[src/rtl/rv32i_control_fsm_if.sv]
// Control-FSM port bundle: decoded opcode and memory handshake in, datapath strobes/selects out.
interface rv32i_control_fsm_if #(
    parameter int CNT_W = 32
);
    logic [6:0]       opcode;
    logic             mem_ready;
    logic [1:0]       pc_op;
    logic             pc_write;
    logic             ir_write;
    logic             reg_write;
    logic             mem_req;
    logic             mem_we;
    logic             mem_addr_sel;
    logic [1:0]       alu_a_sel;
    logic [1:0]       alu_b_sel;
    logic [1:0]       alu_op;
    logic [1:0]       wb_sel;
    logic             halted;
    logic             illegal;
    logic [CNT_W-1:0] instret;

    modport master (
        input  opcode, mem_ready,
        output pc_op, pc_write, ir_write, reg_write, mem_req, mem_we, mem_addr_sel,
               alu_a_sel, alu_b_sel, alu_op, wb_sel, halted, illegal, instret
    );

    modport slave (
        output opcode, mem_ready,
        input  pc_op, pc_write, ir_write, reg_write, mem_req, mem_we, mem_addr_sel,
               alu_a_sel, alu_b_sel, alu_op, wb_sel, halted, illegal, instret
    );
endinterface

[src/rtl/rv32i_control_fsm.sv]
// Multicycle RV32I control FSM: fetch/decode/exec/mem/wb sequencing, memory handshake,
// halt/illegal detection and retired-instruction counting.
//
// state  | meaning
// FETCH  | request instruction at PC, load IR and PC+4 on mem_ready
// DECODE | compute old_pc+imm into alu_out, dispatch on opcode
// EXEC   | ALU operation, branch/jump PC update
// MEM    | load/store access at alu_out, held until mem_ready
// WB     | register-file write
// HALT   | ECALL/EBREAK or illegal opcode, terminal until rst
module rv32i_control_fsm #(
    parameter int CNT_W = 32
) (
    input  logic                 clk,
    input  logic                 rst,
    rv32i_control_fsm_if.master  bus
);
    typedef enum logic [2:0] {
        S_FETCH  = 3'd0,
        S_DECODE = 3'd1,
        S_EXEC   = 3'd2,
        S_MEM    = 3'd3,
        S_WB     = 3'd4,
        S_HALT   = 3'd5
    } state_t;

    localparam logic [6:0] OPC_OP     = 7'b0110011;
    localparam logic [6:0] OPC_OP_IMM = 7'b0010011;
    localparam logic [6:0] OPC_LOAD   = 7'b0000011;
    localparam logic [6:0] OPC_STORE  = 7'b0100011;
    localparam logic [6:0] OPC_BRANCH = 7'b1100011;
    localparam logic [6:0] OPC_JAL    = 7'b1101111;
    localparam logic [6:0] OPC_JALR   = 7'b1100111;
    localparam logic [6:0] OPC_AUIPC  = 7'b0010111;
    localparam logic [6:0] OPC_LUI    = 7'b0110111;
    localparam logic [6:0] OPC_FENCE  = 7'b0001111;
    localparam logic [6:0] OPC_SYSTEM = 7'b1110011;

    state_t           r_state;
    logic             r_halted;
    logic             r_illegal;
    logic [CNT_W-1:0] r_instret;

    state_t     w_next;
    logic       w_retire;
    logic       w_set_halt;
    logic       w_set_ill;
    logic [1:0] w_pc_op;
    logic       w_pc_write;
    logic       w_ir_write;
    logic       w_reg_write;
    logic       w_mem_req;
    logic       w_mem_we;
    logic       w_mem_addr_sel;
    logic [1:0] w_alu_a_sel;
    logic [1:0] w_alu_b_sel;
    logic [1:0] w_alu_op;
    logic [1:0] w_wb_sel;

    always_comb begin
        w_next         = r_state;
        w_set_halt     = 1'b0;
        w_set_ill      = 1'b0;
        w_pc_op        = 2'b00;
        w_pc_write     = 1'b0;
        w_ir_write     = 1'b0;
        w_reg_write    = 1'b0;
        w_mem_req      = 1'b0;
        w_mem_we       = 1'b0;
        w_mem_addr_sel = 1'b0;
        w_alu_a_sel    = 2'b00;
        w_alu_b_sel    = 2'b00;
        w_alu_op       = 2'b00;
        w_wb_sel       = 2'b00;

        case (r_state)
            S_FETCH: begin
                w_mem_req   = 1'b1;
                w_alu_a_sel = 2'b01;
                w_alu_b_sel = 2'b10;
                if (bus.mem_ready) begin
                    w_ir_write = 1'b1;
                    w_pc_write = 1'b1;
                    w_next     = S_DECODE;
                end
            end
            S_DECODE: begin
                w_alu_a_sel = 2'b01;
                w_alu_b_sel = 2'b01;
                case (bus.opcode)
                    OPC_OP, OPC_OP_IMM, OPC_LOAD, OPC_STORE,
                    OPC_BRANCH, OPC_JAL, OPC_JALR, OPC_AUIPC: w_next = S_EXEC;
                    OPC_LUI:    w_next = S_WB;
                    OPC_FENCE:  w_next = S_FETCH;
                    OPC_SYSTEM: begin
                        w_next     = S_HALT;
                        w_set_halt = 1'b1;
                    end
                    default: begin
                        w_next    = S_HALT;
                        w_set_ill = 1'b1;
                    end
                endcase
            end
            S_EXEC: begin
                case (bus.opcode)
                    OPC_OP: begin
                        w_alu_op = 2'b10;
                        w_next   = S_WB;
                    end
                    OPC_OP_IMM: begin
                        w_alu_b_sel = 2'b01;
                        w_alu_op    = 2'b11;
                        w_next      = S_WB;
                    end
                    OPC_LOAD, OPC_STORE: begin
                        w_alu_b_sel = 2'b01;
                        w_next      = S_MEM;
                    end
                    OPC_AUIPC: begin
                        w_alu_a_sel = 2'b01;
                        w_alu_b_sel = 2'b01;
                        w_next      = S_WB;
                    end
                    OPC_BRANCH: begin
                        w_alu_op   = 2'b01;
                        w_pc_op    = 2'b01;
                        w_pc_write = 1'b1;
                        w_next     = S_FETCH;
                    end
                    OPC_JAL: begin
                        w_pc_op     = 2'b10;
                        w_pc_write  = 1'b1;
                        w_reg_write = 1'b1;
                        w_wb_sel    = 2'b10;
                        w_next      = S_FETCH;
                    end
                    OPC_JALR: begin
                        w_alu_b_sel = 2'b01;
                        w_pc_op     = 2'b11;
                        w_pc_write  = 1'b1;
                        w_reg_write = 1'b1;
                        w_wb_sel    = 2'b10;
                        w_next      = S_FETCH;
                    end
                    default: begin
                        w_next    = S_HALT;
                        w_set_ill = 1'b1;
                    end
                endcase
            end
            S_MEM: begin
                w_mem_req      = 1'b1;
                w_mem_addr_sel = 1'b1;
                w_mem_we       = (bus.opcode == OPC_STORE);
                if (bus.mem_ready) begin
                    w_next = (bus.opcode == OPC_STORE) ? S_FETCH : S_WB;
                end
            end
            S_WB: begin
                w_reg_write = 1'b1;
                if (bus.opcode == OPC_LOAD) begin
                    w_wb_sel = 2'b01;
                end else if (bus.opcode == OPC_LUI) begin
                    w_wb_sel = 2'b11;
                end
                w_next = S_FETCH;
            end
            S_HALT: begin
                w_next = S_HALT;
            end
            default: begin
                w_next = S_FETCH;
            end
        endcase

        w_retire = (w_next == S_FETCH) &&
                   ((r_state == S_DECODE) || (r_state == S_EXEC) ||
                    (r_state == S_MEM)    || (r_state == S_WB));

        // Reset must never let a write or memory request escape, whatever state was in flight.
        if (rst) begin
            w_pc_write  = 1'b0;
            w_ir_write  = 1'b0;
            w_reg_write = 1'b0;
            w_mem_req   = 1'b0;
            w_mem_we    = 1'b0;
        end
    end

    always_ff @(posedge clk) begin
        if (rst) begin
            r_state   <= S_FETCH;
            r_halted  <= 1'b0;
            r_illegal <= 1'b0;
            r_instret <= '0;
        end else begin
            r_state <= w_next;
            if (w_set_halt) r_halted <= 1'b1;
            if (w_set_ill)  r_illegal <= 1'b1;
            if (w_retire)   r_instret <= r_instret + 1'b1;
        end
    end

    assign bus.pc_op        = w_pc_op;
    assign bus.pc_write     = w_pc_write;
    assign bus.ir_write     = w_ir_write;
    assign bus.reg_write    = w_reg_write;
    assign bus.mem_req      = w_mem_req;
    assign bus.mem_we       = w_mem_we;
    assign bus.mem_addr_sel = w_mem_addr_sel;
    assign bus.alu_a_sel    = w_alu_a_sel;
    assign bus.alu_b_sel    = w_alu_b_sel;
    assign bus.alu_op       = w_alu_op;
    assign bus.wb_sel       = w_wb_sel;
    assign bus.halted       = r_halted;
    assign bus.illegal      = r_illegal;
    assign bus.instret      = r_instret;
endmodule

[src/flat_wrapper.sv]
// flat-port wrapper written by rule: the top's interface ports become plain ports
module rv32i_control_fsm_flat 
#(
    parameter int CNT_W = 32
)
  (clk, rst, bus_opcode, bus_mem_ready, bus_pc_op, bus_pc_write, bus_ir_write, bus_reg_write, bus_mem_req, bus_mem_we, bus_mem_addr_sel, bus_alu_a_sel, bus_alu_b_sel, bus_alu_op, bus_wb_sel, bus_halted, bus_illegal, bus_instret);
  rv32i_control_fsm_if #(.CNT_W(CNT_W)) bus_i ();
  input  logic clk;
  input  logic rst;
  input wire logic [$bits(bus_i.opcode)-1:0] bus_opcode;
  input wire logic [$bits(bus_i.mem_ready)-1:0] bus_mem_ready;
  output wire logic [$bits(bus_i.pc_op)-1:0] bus_pc_op;
  output wire logic [$bits(bus_i.pc_write)-1:0] bus_pc_write;
  output wire logic [$bits(bus_i.ir_write)-1:0] bus_ir_write;
  output wire logic [$bits(bus_i.reg_write)-1:0] bus_reg_write;
  output wire logic [$bits(bus_i.mem_req)-1:0] bus_mem_req;
  output wire logic [$bits(bus_i.mem_we)-1:0] bus_mem_we;
  output wire logic [$bits(bus_i.mem_addr_sel)-1:0] bus_mem_addr_sel;
  output wire logic [$bits(bus_i.alu_a_sel)-1:0] bus_alu_a_sel;
  output wire logic [$bits(bus_i.alu_b_sel)-1:0] bus_alu_b_sel;
  output wire logic [$bits(bus_i.alu_op)-1:0] bus_alu_op;
  output wire logic [$bits(bus_i.wb_sel)-1:0] bus_wb_sel;
  output wire logic [$bits(bus_i.halted)-1:0] bus_halted;
  output wire logic [$bits(bus_i.illegal)-1:0] bus_illegal;
  output wire logic [$bits(bus_i.instret)-1:0] bus_instret;
  assign bus_i.opcode = bus_opcode;
  assign bus_i.mem_ready = bus_mem_ready;
  assign bus_pc_op = bus_i.pc_op;
  assign bus_pc_write = bus_i.pc_write;
  assign bus_ir_write = bus_i.ir_write;
  assign bus_reg_write = bus_i.reg_write;
  assign bus_mem_req = bus_i.mem_req;
  assign bus_mem_we = bus_i.mem_we;
  assign bus_mem_addr_sel = bus_i.mem_addr_sel;
  assign bus_alu_a_sel = bus_i.alu_a_sel;
  assign bus_alu_b_sel = bus_i.alu_b_sel;
  assign bus_alu_op = bus_i.alu_op;
  assign bus_wb_sel = bus_i.wb_sel;
  assign bus_halted = bus_i.halted;
  assign bus_illegal = bus_i.illegal;
  assign bus_instret = bus_i.instret;
  rv32i_control_fsm #(.CNT_W(CNT_W)) u_core (.clk(clk), .rst(rst), .bus(bus_i));
endmodule
[config.mk]
export PLATFORM = asap7
export DESIGN_NAME = rv32i_control_fsm_flat
export DESIGN_NICKNAME = d
export VERILOG_FILES = /design/src/rtl/rv32i_control_fsm_if.sv /design/src/rtl/rv32i_control_fsm.sv /design/src/flat_wrapper.sv
export SDC_FILE = /design/constraint.sdc
export NUM_CORES = 1
export LEC_CHECK = 0
export ABC_AREA = 1
export BUFFER_PORTS_ARGS = -buffer_cell BUFx2_ASAP7_75t_R
export CAP_MARGIN = 20
export CORE_UTILIZATION = 53
export CORNER = BC
export DETAILED_ROUTE_END_ITERATION = 7
export GPL_TIMING_DRIVEN = 1
export PLACE_DENSITY = 0.79
export SYNTH_ARGS = -nofsm -noshare
export SYNTH_HDL_FRONTEND = slang
export SYNTH_SLANG_ARGS = --single-unit
export TNS_END_PERCENT = 1
[constraint.sdc]
# times in ps, capacitances in fF
create_clock -name clk -period 230 [get_ports clk]
set_input_delay 11.5 -clock clk [delete_from_list [all_inputs] [get_ports clk]]
set_output_delay 11.5 -clock clk [all_outputs]
set_load 1 [all_outputs]
=== Word-level counts from Yosys, hierarchy flattened ===
Index checks and enable logic that the tools add are counted.

* Multiply operators: 0
* Equality and inequality tests: 16
* Div/mod/pow operators: 0
* Shift operators: 0
* Magnitude comparators: 0
* Add/sub/neg operators: 1
* Reductions and logical operators: 15
* Muxes and demuxes: 37
* Bitwise logic cells: 0

{| class="wikitable"
|+ Operators by type and width
! operator !! count
|-
| 32-bit by 1-bit adder with 32-bit output, second input constant || 1
|-
| 7-bit == test, second input constant || 4
|-
| 7-bit by 6-bit == test with 1-bit output, second input constant || 3
|-
| 1-bit two-way mux || 18
|-
| 2-bit one-hot mux with 3 select lines || 3
|-
| 3-bit one-hot mux with 3 select lines || 2
|-
| 3-bit one-hot mux with 5 select lines || 1
|-
| 7-bit by 5-bit == test with 1-bit output, second input constant || 2
|-
| 11-bit OR reduction || 1
|-
| 2-bit two-way mux || 5
|-
| 3-bit two-way mux || 3
|-
| 2-bit one-hot mux with 2 select lines || 2
|-
| 2-bit OR reduction || 4
|-
| 8-bit OR reduction || 1
|-
| 7-bit by 2-bit == test with 1-bit output, second input constant || 1
|-
| 7-bit by 4-bit == test with 1-bit output, second input constant || 1
|-
| 3-bit by 2-bit == test with 1-bit output, second input constant || 2
|-
| 3-bit == test, second input constant || 2
|-
| 3-bit logical NOT || 2
|-
| 1-bit one-hot mux with 2 select lines || 3
|-
| 3-bit OR reduction || 2
|-
| 5-bit OR reduction || 1
|-
| 3-bit by 1-bit == test with 1-bit output, second input constant || 1
|-
| 1-bit logical OR || 3
|-
| 1-bit logical AND || 1
|}

* Word-level logic and storage cells: 73
* Bits in writable memories: 0
* ROM bits: 0
* Bits in latches: 0
* Memories kept: 0
* Register bits after elaboration: 37

=== Logic depth before layout (Yosys ltp) ===
Gate-level depths: netlist of run 1.

* Depth in word-level cells: 6
* Depth in mapped cells: 14

=== Worst setup path before layout of run 1 ===
Ideal clock, no wire load.

* Kind: register to register
* Start point: register u_core.r_state[1]
* End point: register u_core.r_instret[28] (netlist: u_core.bus.instret[28])
* Arrival time: 234.3 ps
* Clock period less this slack: 245.9 ps
* Setup time: 11.6 ps
* Slack: -15.9 ps
* Stages on the path, launching flop included: 13
* Path through: DFFHQNx1 > INVx2 > AND3x4 > INVx3 > OAI21x1 > NOR2x2 > INVx2 > NOR2x2 > NAND2x2 > NOR3x2 > BUFx12f > NAND2x2 > AOI21x1

* Word-level cells in the longest chain between the ends: 5
* Elaborated cells between the ends (all ways): 14

{| class="wikitable"
|+ RTL lines
! element !! line !! RTL
|-
| start: declaration || rv32i_control_fsm.sv:39 || <nowiki>state_t r_state;</nowiki>
|-
| start signal: assignment || rv32i_control_fsm.sv:198 || <nowiki>r_state <= w_next;</nowiki>
|-
| parallel branches: the longest is 4 deep, another holds 3-bit one-hot mux with 5 select lines || - ||
|-
| 1-bit logical AND * || rv32i_control_fsm.sv:177 || <nowiki>w_retire = (w_next == S_FETCH) &&</nowiki>
|-
| end signal: assignment || rv32i_control_fsm.sv:201 || <nowiki>if (w_retire) r_instret <= r_instret + 1'b1;</nowiki>
|-
| end: declaration || rv32i_control_fsm.sv:42 || <nowiki>logic [CNT_W-1:0] r_instret;</nowiki>
|}

Every way passes the cells marked *.
A chain may end at the register's enable or synchronous reset.

=== Worst setup path after layout of run 1 ===
* Start point: register u_core.r_state[0]
* End point: register u_core.r_instret[16] (netlist: u_core.bus.instret[16])

The elaborated chain is that of the path after synthesis.

==> results of run 1 <==
-- stage by stage --
stage                     setup WS [ps]  TNS, ps  util, %  instance area (um2)  total power, mW
final                             2.036        0    65.33                59.68           0.6851
after global routing             -5.630   -89.95    65.33                59.68           0.7033
after detailed placement         -6.729   -123.4    62.79                57.36           0.5071
after CTS                        0.2046        0    64.50                58.92           0.6771
after floorplan                  -12.79   -259.5        -                49.98           0.4545
after global placement           -2.045   -20.73    62.79                57.36           0.5054
-- cells in the final DEF, fill, tap and decap left out, types with 2 or more instances in the layout --
| cell | n |
|---|---|
| AND2x2 | 2 |
| AND3x1 | 18 |
| AND4x1 | 4 |
| AO21x1 | 5 |
| AOI21x1 | 35 |
| BUFx2 | 66 |
| BUFx3 | 25 |
| BUFx6f | 11 |
| DFFHQNx1 | 34 |
| DFFHQNx2 | 3 |
| INVx1 | 53 |
| INVx2 | 10 |
| INVx5 | 2 |
| NAND2x1 | 41 |
| NAND2x2 | 28 |
| NAND3x1 | 9 |
| NOR2x1 | 58 |
| NOR2x2 | 7 |
| NOR3x1 | 5 |
| NOR3x2 | 3 |
| OA211x2 | 2 |
| OA21x2 | 6 |
| OAI21x1 | 36 |
| OR4x1 | 5 |
| XOR2x2 | 26 |
-- where the power goes --
group / internal (mW) / switching [mW]
clock network: 0.0732 / 0.0920
registers: 0.250 / 0.00471
logic: 0.104 / 0.162
-- sequential cells by signal (all words and copies together) (netlist names) --
| register | cells |
|---|---|
| u_core.r_state | 3 |
| u_core.bus.instret | 32 |
| u_core.bus.halted | 1 |
| u_core.bus.illegal | 1 |
-- per-layer routing --
layer | part of all wire (%) | GRT usage [%] | up-vias | wire (um)
M1 | - | - | 1489 | -
M2 | 36 | 19.80 | 1959 | 343
M3 | 51 | 18.99 | 180 | 490
M4 | 9.9 | 2.587 | 31 | 95
M5 | 3.2 | 2.161 | 0 | 31
M6 | 0 | 0 | 0 | 0
M7 | 0 | 0 | - | 0
-- synth_stat cells, drive strengths merged --
master | number | area, um2
AND2 | 3 | 0.3208
AND3 | 19 | 1.779
AND4 | 4 | 0.4082
AND5 | 1 | 0.1166
AO21 | 5 | 0.4374
AO32 | 1 | 0.1166
AOI21 | 35 | 4.082
BUF | 18 | 1.954
DFFHQN | 37 | 10.79
INV | 65 | 3.033
NAND2 | 69 | 7.611
NAND3 | 10 | 1.604
NOR2 | 65 | 6.094
NOR3 | 8 | 1.545
OA21 | 6 | 0.6124
OA211 | 2 | 0.2333
OAI21 | 36 | 4.199
OR2 | 1 | 0.08748
OR4 | 5 | 0.5103
OR5 | 1 | 0.1166
TIELO | 1 | 0.04374
XOR2 | 26 | 4.170
-- critical path, cell delays in order, from the launching register on --
cell and delay, ps:
DFFHQNx2 52, BUFx6f 18, AND3x4 22, INVx5 8, OAI21x1 14, NOR2x2 13, INVx2 8, NOR2x2 9
NAND2x2 10, NOR3x2 16, BUFx6f 24, NAND2x2 8, AOI21x1 9
-- what timing repair did --
| action | in CTS | in global routing |
|---|---|---|
| setup buffers | 2 | 5 |
| hold buffers | 3 | 0 |
| resized for setup | 8 | 5 |
| setup endpoints to repair | 30 | 30 |
| cloned | 2 | 0 |
| endpoints found under the hold margin | 1 | 0 |
| pin swaps | 4 | 4 |
-- final timing paths --
check	cells past startpoint	slack, ps	to	start
hold / removal	3	12	u_core.bus.halted	bus_opcode[5]
hold reg to reg	2	47	u_core.bus.halted	u_core.bus.halted
setup reg to reg	12	2	u_core.bus.instret[16]	u_core.r_state[0]
setup / recovery	12	2	u_core.bus.instret[16]	u_core.r_state[0]
-- cells by family (layout without fill, tap and decap cells) --
group	Yosys count	after routing	synth area share, %
and+or+nand+nor	186	186	40.50
AOI/OAI and AO/OA	85	85	19.42
buffers and inverters	83	171	10.00
DFF	37	37	21.64
xor gates and xnor gates	26	26	8.363
other	1	1	0.08772
-- area by class of cell --
cell class / count / share of cell area (%)
tie: 1 / 0.07330
inverter: 65 / 5.155
sequential: 37 / 18.15
tap: 70 / 3.420
timing repair buffer: 98 / 14.24
clock inverter: 1 / 0.1710
clock buffer: 7 / 1.197
multi-input combinational: 297 / 57.59
==> flow_metrics.env, run 1 <==
export IMPL_outcome="completed"
export IMPL_critPathRequiredTime_ps=258
export IMPL_netlist_area_um2=49.86
export IMPL_fmax_ghz=4.387
export IMPL_synth_distinct_cells=33
export IMPL_avgViaCountPerCell=6.352
export IMPL_slew_viol_final=0
export IMPL_ir_worst_vdd_mv=5.031
export IMPL_setup_viol=0
export IMPL_drtAntennaViolNets=0
export IMPL_ys_ff_latch=37
export IMPL_grt_ovfl_total=0
export IMPL_register_area_um2=10.83
export IMPL_skew_ps=4.930
export IMPL_rsz0062_at_grt="yes"
export IMPL_dr_total_vias=3659
export IMPL_start_util_pct=54.59
export IMPL_drc=0
export IMPL_dr_pass1_iters=4
export IMPL_core_area_um2=91.34
export IMPL_wl_per_cell_um=1.668
export IMPL_grt_max_degree=32
export IMPL_die_area_um2=136.9
export IMPL_cp_arrival_ps=256
export IMPL_worst_pin_slew_ps=101.8
export IMPL_ioPinCount=60
export IMPL_clockBufferDepth=2
export IMPL_cp_start_kind="flip-flop"
export IMPL_worstSkewPairLatency_ps=41
export IMPL_port_buffers=58
export IMPL_grt_pass1_vias=3705
export IMPL_n_antenna_cell=0
export IMPL_avgSynthCellArea_um2=0.1193
export IMPL_syn_nets=428
export IMPL_dpl_cell_count=557
export IMPL_die_x_um=11.70
export IMPL_layout_cells_non_filler=576
export IMPL_worstSetupPathType="flip-flop to flip-flop"
export IMPL_path_clk_slew_ps=30
export IMPL_hold_class="primary input to flip-flop"
export IMPL_htreeDepth=2
export IMPL_numClockSinks=37
export IMPL_hold_ws_ps=12.13
export IMPL_hold_violations=0
export IMPL_fill_cells=501
export IMPL_clock_tree_root_cell="BUFx2"
export IMPL_power_density_nw_per_um2=11480
export IMPL_std_cell_rows=35
export IMPL_end_kind="flip-flop"
export IMPL_slew_headroom_pct=68.18
export IMPL_fin_crit_sh_pct=99.11
export IMPL_yosys_warnings=1
export IMPL_post_dp_hpwl_um=748.6
export IMPL_nets=515
export IMPL_track_usage_pct=8.994
export IMPL_maxCapViolations=0
export IMPL_cp_max_fo=9
export IMPL_die_h_um=11.70
export IMPL_multi_input_area_um2=34.37
export IMPL_ys_seq_area_share_pct=21.64
export IMPL_drt_wl_total_um=961
export IMPL_drt_iter0_drc=89
export IMPL_syn2layout_area_growth_pct=19.68
export IMPL_gp_congestion=0.5356
export IMPL_final_layout_size_suffix_gt1_share_pct=39.33
export IMPL_cts_tree="done"
export IMPL_grt_pass1_wl_um=1639
export IMPL_syn_inst=418
export IMPL_fin_crit_ps=228.0
export IMPL_cts_buffers=5
export IMPL_p_leak_nw=40.74
No activity file was read; power rests on OpenSTA's default activity.
==> run 2, diff against run 1 <==
==> constraint.sdc (replaced) <==
# times in ps, capacitances in fF
create_clock -name clk -period 200 [get_ports clk]
set_input_delay 10 -clock clk [delete_from_list [all_inputs] [get_ports clk]]
set_output_delay 10 -clock clk [all_outputs]
set_load 0.5 [all_outputs]
==> flow_metrics.env, run 2 (synthesis gave the netlist of run 1 again) <==
export IMPL_layout_common_cells="BUFx3, BUFx2, NOR2x1, INVx1, NAND2x1"
export IMPL_grt_ovfl_total=0
export IMPL_std_cell_rows=35
export IMPL_syn2layout_area_growth_pct=28.60
export IMPL_grt_max_degree=33
export IMPL_n_antenna_cell=0
export IMPL_cp_arrival_ps=254
export IMPL_p_seq_share_pct=32.8
export IMPL_violations="negative setup slack"
export IMPL_slowest_delay_ps=50
export IMPL_crit_chain="BUFx6f, AND3x4, INVx5, OAI21x1, NOR2x2, INVx2, NOR2x2, NAND2x2, NOR3x2, BUFx6f, NAND2x2, AOI21x1"
export IMPL_end_kind="flip-flop"
export IMPL_hold_ws_ps=1.600
export IMPL_m2_usage_pct=19.45
export IMPL_rsz0062_at_grt="yes"
export IMPL_cts_tree="done"
export IMPL_hold_violations=0
export IMPL_register_area_um2=10.83
export IMPL_drt_iter0_drc=39
export IMPL_dr_total_vias=3901
export IMPL_maxCapViolations=0
export IMPL_cts_hold_buf=0
export IMPL_start_util_pct=54.59
export IMPL_power_density_nw_per_um2=13910
export IMPL_port_buffers=58
export IMPL_wl_m2_um=366
export IMPL_die_h_um=11.70
export IMPL_fin_crit_sh_pct=112.9
export IMPL_path_clk_slew_ps=29
export IMPL_setup_viol=36
export IMPL_numClockSinks=37
export IMPL_fin_ws_ps=-25.78
export IMPL_die_area_um2=136.9
export IMPL_pwr_share_comb_pct=36.7
export IMPL_fill_cells=469
export IMPL_largest_reg_flops=32
export IMPL_slew_viol_final=0
export IMPL_fin_crit_ps=225.8
export IMPL_clockBufferDepth=2
export IMPL_dr_pass1_iters=3
export IMPL_cp_slowest_cell="DFFHQNx2"
export IMPL_m3_usage_pct=20.09
export IMPL_final_layout_size_suffix_gt1_share_pct=44.36
export IMPL_cp_start_kind="flip-flop"
export IMPL_post_dp_hpwl_um=797.7
export IMPL_worstSetupPathType="flip-flop to flip-flop"
export IMPL_core_area_um2=91.34
export IMPL_cp_top_family="simple AND/OR/NAND/NOR gates"
export IMPL_p_sw_mw=0.2978
export IMPL_ioPinCount=60
export IMPL_internal_power_mw=0.5944
export IMPL_die_x_um=11.70
export IMPL_ir_worst_vdd_mv=9.397
export IMPL_clock_tree_root_cell="BUFx2"
export IMPL_hold_class="primary input to flip-flop"
export IMPL_total_power_mw=0.8923
export IMPL_avgViaCountPerCell=6.292
export IMPL_route_m4_wl_um=89
export IMPL_m3_length_um=506
export IMPL_grt_pass1_wl_um=1678
export IMPL_grt_pass1_vias=3885
export IMPL_worstSkewPairLatency_ps=40
export IMPL_nets=559
export IMPL_p_leak_nw=46.51
export IMPL_wl_per_cell_um=1.603
export IMPL_drt_wl_total_um=994
export IMPL_slew_headroom_pct=63.67
export IMPL_skew_ps=3.547
export IMPL_final_common_cell="BUFx3"
export IMPL_m4_usage_pct=2.381
export IMPL_cp_max_fo=7
export IMPL_multi_input_area_um2=34.29
export IMPL_worst_pin_slew_ps=116.3
export IMPL_gp_congestion=0.5246
export IMPL_htreeDepth=2
export IMPL_pwr_share_clk_pct=30.5
export IMPL_busiest_layer="M3"
export IMPL_track_usage_pct=9.144
export IMPL_outcome="finished with violations"
export IMPL_critPathBufInv=4
export IMPL_drc=0
export IMPL_critPathRequiredTime_ps=228
export IMPL_cts_buffers=5
export IMPL_swShare_pct=33.37
export IMPL_drtAntennaViolNets=0
export IMPL_fmax_ghz=4.429
-- run 2: cell types whose count changed in the layout (fill, tap and decap cells not counted), sizes merged --
cell / previous run / this run
INV: 66 / 65
BUF: 105 / 150
-- run 2: path summary, 6_finish.rpt --
kind	slack [ps]	endpoint	start	cells past startpoint
setup / recovery	-26	u_core.bus.instret[15]	u_core.r_state[0]	12
hold / removal	2	u_core.bus.instret[8]	rst	4
setup reg to reg	-26	u_core.bus.instret[15]	u_core.r_state[0]	12
hold reg to reg	47	u_core.bus.halted	u_core.bus.halted	2
-- run 2: power by group through the flow --
| stage | Clock (mW) | Combinational (mW) | Sequential, mW |
|---|---|---|---|
| 2_1_floorplan | 0 | 0.216 | 0.304 |
| 3_3_place_gp | 0 | 0.306 | 0.304 |
| 3_5_place_dp | 0 | 0.308 | 0.304 |
| 4_1_cts | 0.274 | 0.319 | 0.293 |
| 5_1_grt | 0.281 | 0.340 | 0.293 |
| 6_report | 0.272 | 0.327 | 0.293 |
-- run 2: worst min-delay path, stage by stage --
cell	delay (ps)
BUFx2	11
INVx1	16
OAI21x1	9
NOR2x1	9
-- run 2: final cells by class --
class                      count  area share (%)
tap                           70           3.183
timing repair buffer         142           19.60
inverter                      65           4.798
sequential                    37           16.89
clock buffer                   8           1.978
tie                            1         0.06821
multi-input combinational    297           53.48
-- run 2: metrics by stage --
step,worst slack (ps),TNS [ps],util (%),cells,instance area [um2]
floorplan,-42.79,-1157,-,418,49.98
global placement,-27.17,-753.7,67.84,607,61.97
detailed placement,-31.44,-882.3,67.84,607,61.97
CTS,-23.55,-709.9,69.80,617,63.76
global route,-32.42,-1008,70.20,620,64.12
finish,-25.78,-747.4,70.20,620,64.12
-- run 2: layer usage --
layer  vias up  share of wire, %
M1        1578                 -
M2        2096                37
M3         191                51
M4          36               9.0
M5           0               3.1
M6           0                 0
M7           -                 0
-- run 2: timing repair --
item / 4_1_cts / 5_1_grt
pin swaps: 7 / 10
setup endpoints to repair: 35 / 39
setup buffers: 0 / 2
resized for setup: 11 / 3
cloned: 2 / 1
==> run 3, diff against run 2 <==
--- a/config.mk
+++ b/config.mk
@@ -8,11 +8,11 @@
 export ABC_AREA = 1
 export BUFFER_PORTS_ARGS = -buffer_cell BUFx2_ASAP7_75t_R
 export CAP_MARGIN = 20
-export CORE_UTILIZATION = 53
+export CORE_UTILIZATION = 43
 export CORNER = BC
 export DETAILED_ROUTE_END_ITERATION = 7
 export GPL_TIMING_DRIVEN = 1
-export PLACE_DENSITY = 0.79
+export PLACE_DENSITY = 0.67
 export SYNTH_ARGS = -nofsm -noshare
 export SYNTH_HDL_FRONTEND = slang
 export SYNTH_SLANG_ARGS = --single-unit
==> constraint.sdc (replaced) <==
# times in ps, capacitances in fF
create_clock -name clk -period 200 [get_ports clk]
set_input_delay 20 -clock clk [delete_from_list [all_inputs] [get_ports clk]]
set_output_delay 20 -clock clk [all_outputs]
set_load 0.5 [all_outputs]
==> flow_metrics.env, run 3 (synthesis gave the netlist of run 1 again) <==
export IMPL_setup_viol=40
export IMPL_fin_ws_ps=-26.56
export IMPL_fin_area_um2=64.14
export IMPL_crit_reg2reg_launch="u_core.r_state[2]"
export IMPL_worstSetupPathType="flip-flop to flip-flop"
export IMPL_final_common_cell="BUFx3"
export IMPL_pwr_share_comb_pct=39.7
export IMPL_total_power_mw=0.8086
export IMPL_internal_power_mw=0.5201
export IMPL_hold_violations=0
export IMPL_fill_cells=611
export IMPL_n_antenna_cell=0
export IMPL_p_seq_share_pct=36.3
export IMPL_skew_ps=3.105
export IMPL_p_sw_mw=0.2885
export IMPL_end_kind="flip-flop"
export IMPL_swShare_pct=35.67
export IMPL_port_buffers=58
export IMPL_m3_length_um=519
export IMPL_crit_chain="BUFx6f, INVx3, OR4x1, OAI21x1, NOR2x2, BUFx3, OAI21x1, NOR2x2, NAND2x2, BUFx3, OAI21x1, AOI21x1"
export IMPL_slew_viol_final=0
export IMPL_syn2layout_area_growth_pct=28.62
export IMPL_drtAntennaViolNets=0
export IMPL_hold_class="primary input to flip-flop"
export IMPL_worstRegToRegCells=12
export IMPL_grt_max_degree=33
export IMPL_critPathRequiredTime_ps=229
export IMPL_route_m4_wl_um=71
export IMPL_die_x_um=12.77
export IMPL_grt_pass1_vias=3734
export IMPL_violations="negative setup slack"
export IMPL_dr_total_vias=3785
export IMPL_core_area_um2=112.6
export IMPL_grt_pass1_wl_um=1694
export IMPL_maxCapViolations=0
export IMPL_drt_wl_total_um=991
export IMPL_drc=0
export IMPL_wl_per_cell_um=1.581
export IMPL_ir_worst_vdd_mv=4.801
export IMPL_gp_congestion=0.5465
export IMPL_power_density_nw_per_um2=12610
export IMPL_cp_slowest_cell="DFFHQNx1"
export IMPL_p_leak_nw=46.30
export IMPL_ioPinCount=60
export IMPL_start_util_pct=44.29
export IMPL_dr_pass1_iters=3
export IMPL_fin_crit_sh_pct=113.3
export IMPL_avgViaCountPerCell=6.037
export IMPL_rsz0062_at_grt="yes"
export IMPL_wl_m2_um=378
export IMPL_post_dp_cell_area_um2=62.49
export IMPL_path_clk_slew_ps=18
export IMPL_fmax_ghz=4.414
export IMPL_cp_max_fo=8
export IMPL_drt_iter0_drc=49
export IMPL_layout_common_cells="BUFx3, BUFx2, NOR2x1, INVx1, NAND2x1"
export IMPL_grt_ovfl_total=0
export IMPL_worstSkewPairLatency_ps=42
export IMPL_largest_reg_flops=32
export IMPL_pre_cts_ws_ps=-31.09
export IMPL_cp_arrival_ps=255
export IMPL_cts_tree="done"
export IMPL_fin_util_pct=56.97
export IMPL_clockBufferDepth=2
export IMPL_slew_headroom_pct=77.43
export IMPL_min_to="u_core.r_state[2]"
export IMPL_outcome="finished with violations"
export IMPL_std_cell_rows=39
export IMPL_post_dp_hpwl_um=813.6
export IMPL_cts_buffers=5
export IMPL_cts_hold_buf=0
export IMPL_final_layout_size_suffix_gt1_share_pct=44.63
export IMPL_cpMostUsedCell="OAI21x1"
export IMPL_reg2reg_to="u_core.bus.instret[20]"
export IMPL_pwr_share_clk_pct=24.0
export IMPL_hp_start="rst"
export IMPL_die_area_um2=163.0
export IMPL_nets=559
export IMPL_hold_depth=3
export IMPL_cp_start_kind="flip-flop"
export IMPL_r2r_setup_slack_ps=-27
export IMPL_die_h_um=12.77
export IMPL_htreeDepth=2
export IMPL_numClockSinks=37
export IMPL_clock_tree_root_cell="BUFx4"
export IMPL_slowest_delay_ps=41
export IMPL_top_layer="M5"
export IMPL_fin_crit_ps=226.6
export IMPL_worst_pin_slew_ps=72.23
export IMPL_hold_ws_ps=10.99
export IMPL_track_usage_pct=7.739
[run 3: cell types whose count changed in the layout (fill, tap and decap cells not counted), moves of 2 or more]
| cell | previous run | this run |
|---|---|---|
| BUFx2 | 63 | 58 |
| BUFx4 | 0 | 5 |
| BUFx6f | 16 | 12 |
| BUFx3 | 66 | 69 |
| NOR2x1 | 57 | 55 |
| NOR2x2 | 8 | 10 |
[run 3: power by group through the flow]
| stage | registers [mW] | logic (mW) | clock network, mW |
|---|---|---|---|
| final | 0.293 | 0.321 | 0.194 |
| after global routing | 0.294 | 0.333 | 0.203 |
| after CTS | 0.294 | 0.323 | 0.197 |
| after detailed placement | 0.304 | 0.306 | 0 |
| after global placement | 0.303 | 0.304 | 0 |
| after floorplan | 0.304 | 0.216 | 0 |
[run 3: routing by layer]
metal	vias up	track usage (%)
M2	2018	17.33
M7	-	0
M5	0	1.505
M1	1578	-
M3	154	16.62
M6	0	0
M4	35	1.919
[run 3: area by class of cell]
cell class | count | area [um2] | area share, %
Tie cell | 1 | 0.04374 | 0.06820
Multi-Input combinational cell | 297 | 34.53 | 53.83
Tap cell | 78 | 2.274 | 3.546
Timing Repair Buffer | 142 | 12.55 | 19.57
Inverter | 65 | 3.106 | 4.842
Sequential cell | 37 | 10.82 | 16.87
Clock buffer | 7 | 0.8165 | 1.273
[run 3: timing repair]
item | CTS | global route
cloned | 0 | 0
resized for setup | 12 | 2
setup buffers | 1 | 0
pin swaps | 8 | 1
endpoints found under the setup margin | 41 | 43
[run 3: critical path, delay by kind of cell (launching register included)]
| kind | cells | cell delay (ps) |
|---|---|---|
| AND/OR/NAND/NOR | 4 | 71 |
| buffers and inverters | 4 | 59 |
| flip-flops | 1 | 41 |
| AO/OA/AOI/OAI | 4 | 38 |
[run 3: stage by stage]
stage,setup TNS [ps],instances
floorplan,-1157,418
global placement,-727.7,619
detailed placement,-859.5,619
CTS,-776.2,627
global route,-1128,627
finish,-818.5,627
[run 3: worst max path at each step]
stage,slack (ps),cells after the start,startpoint,to
after floorplan,-43,12,u_core.r_state[1],u_core.bus.instret[28]
after global placement,-25,12,u_core.r_state[2],u_core.bus.instret[9]
after detailed placement,-31,14,bus_opcode[2],u_core.bus.instret[10]
after CTS,-25,12,u_core.r_state[2],u_core.bus.instret[18]
after global routing,-34,12,u_core.r_state[1],u_core.bus.instret[18]
final,-27,12,u_core.r_state[2],u_core.bus.instret[20]
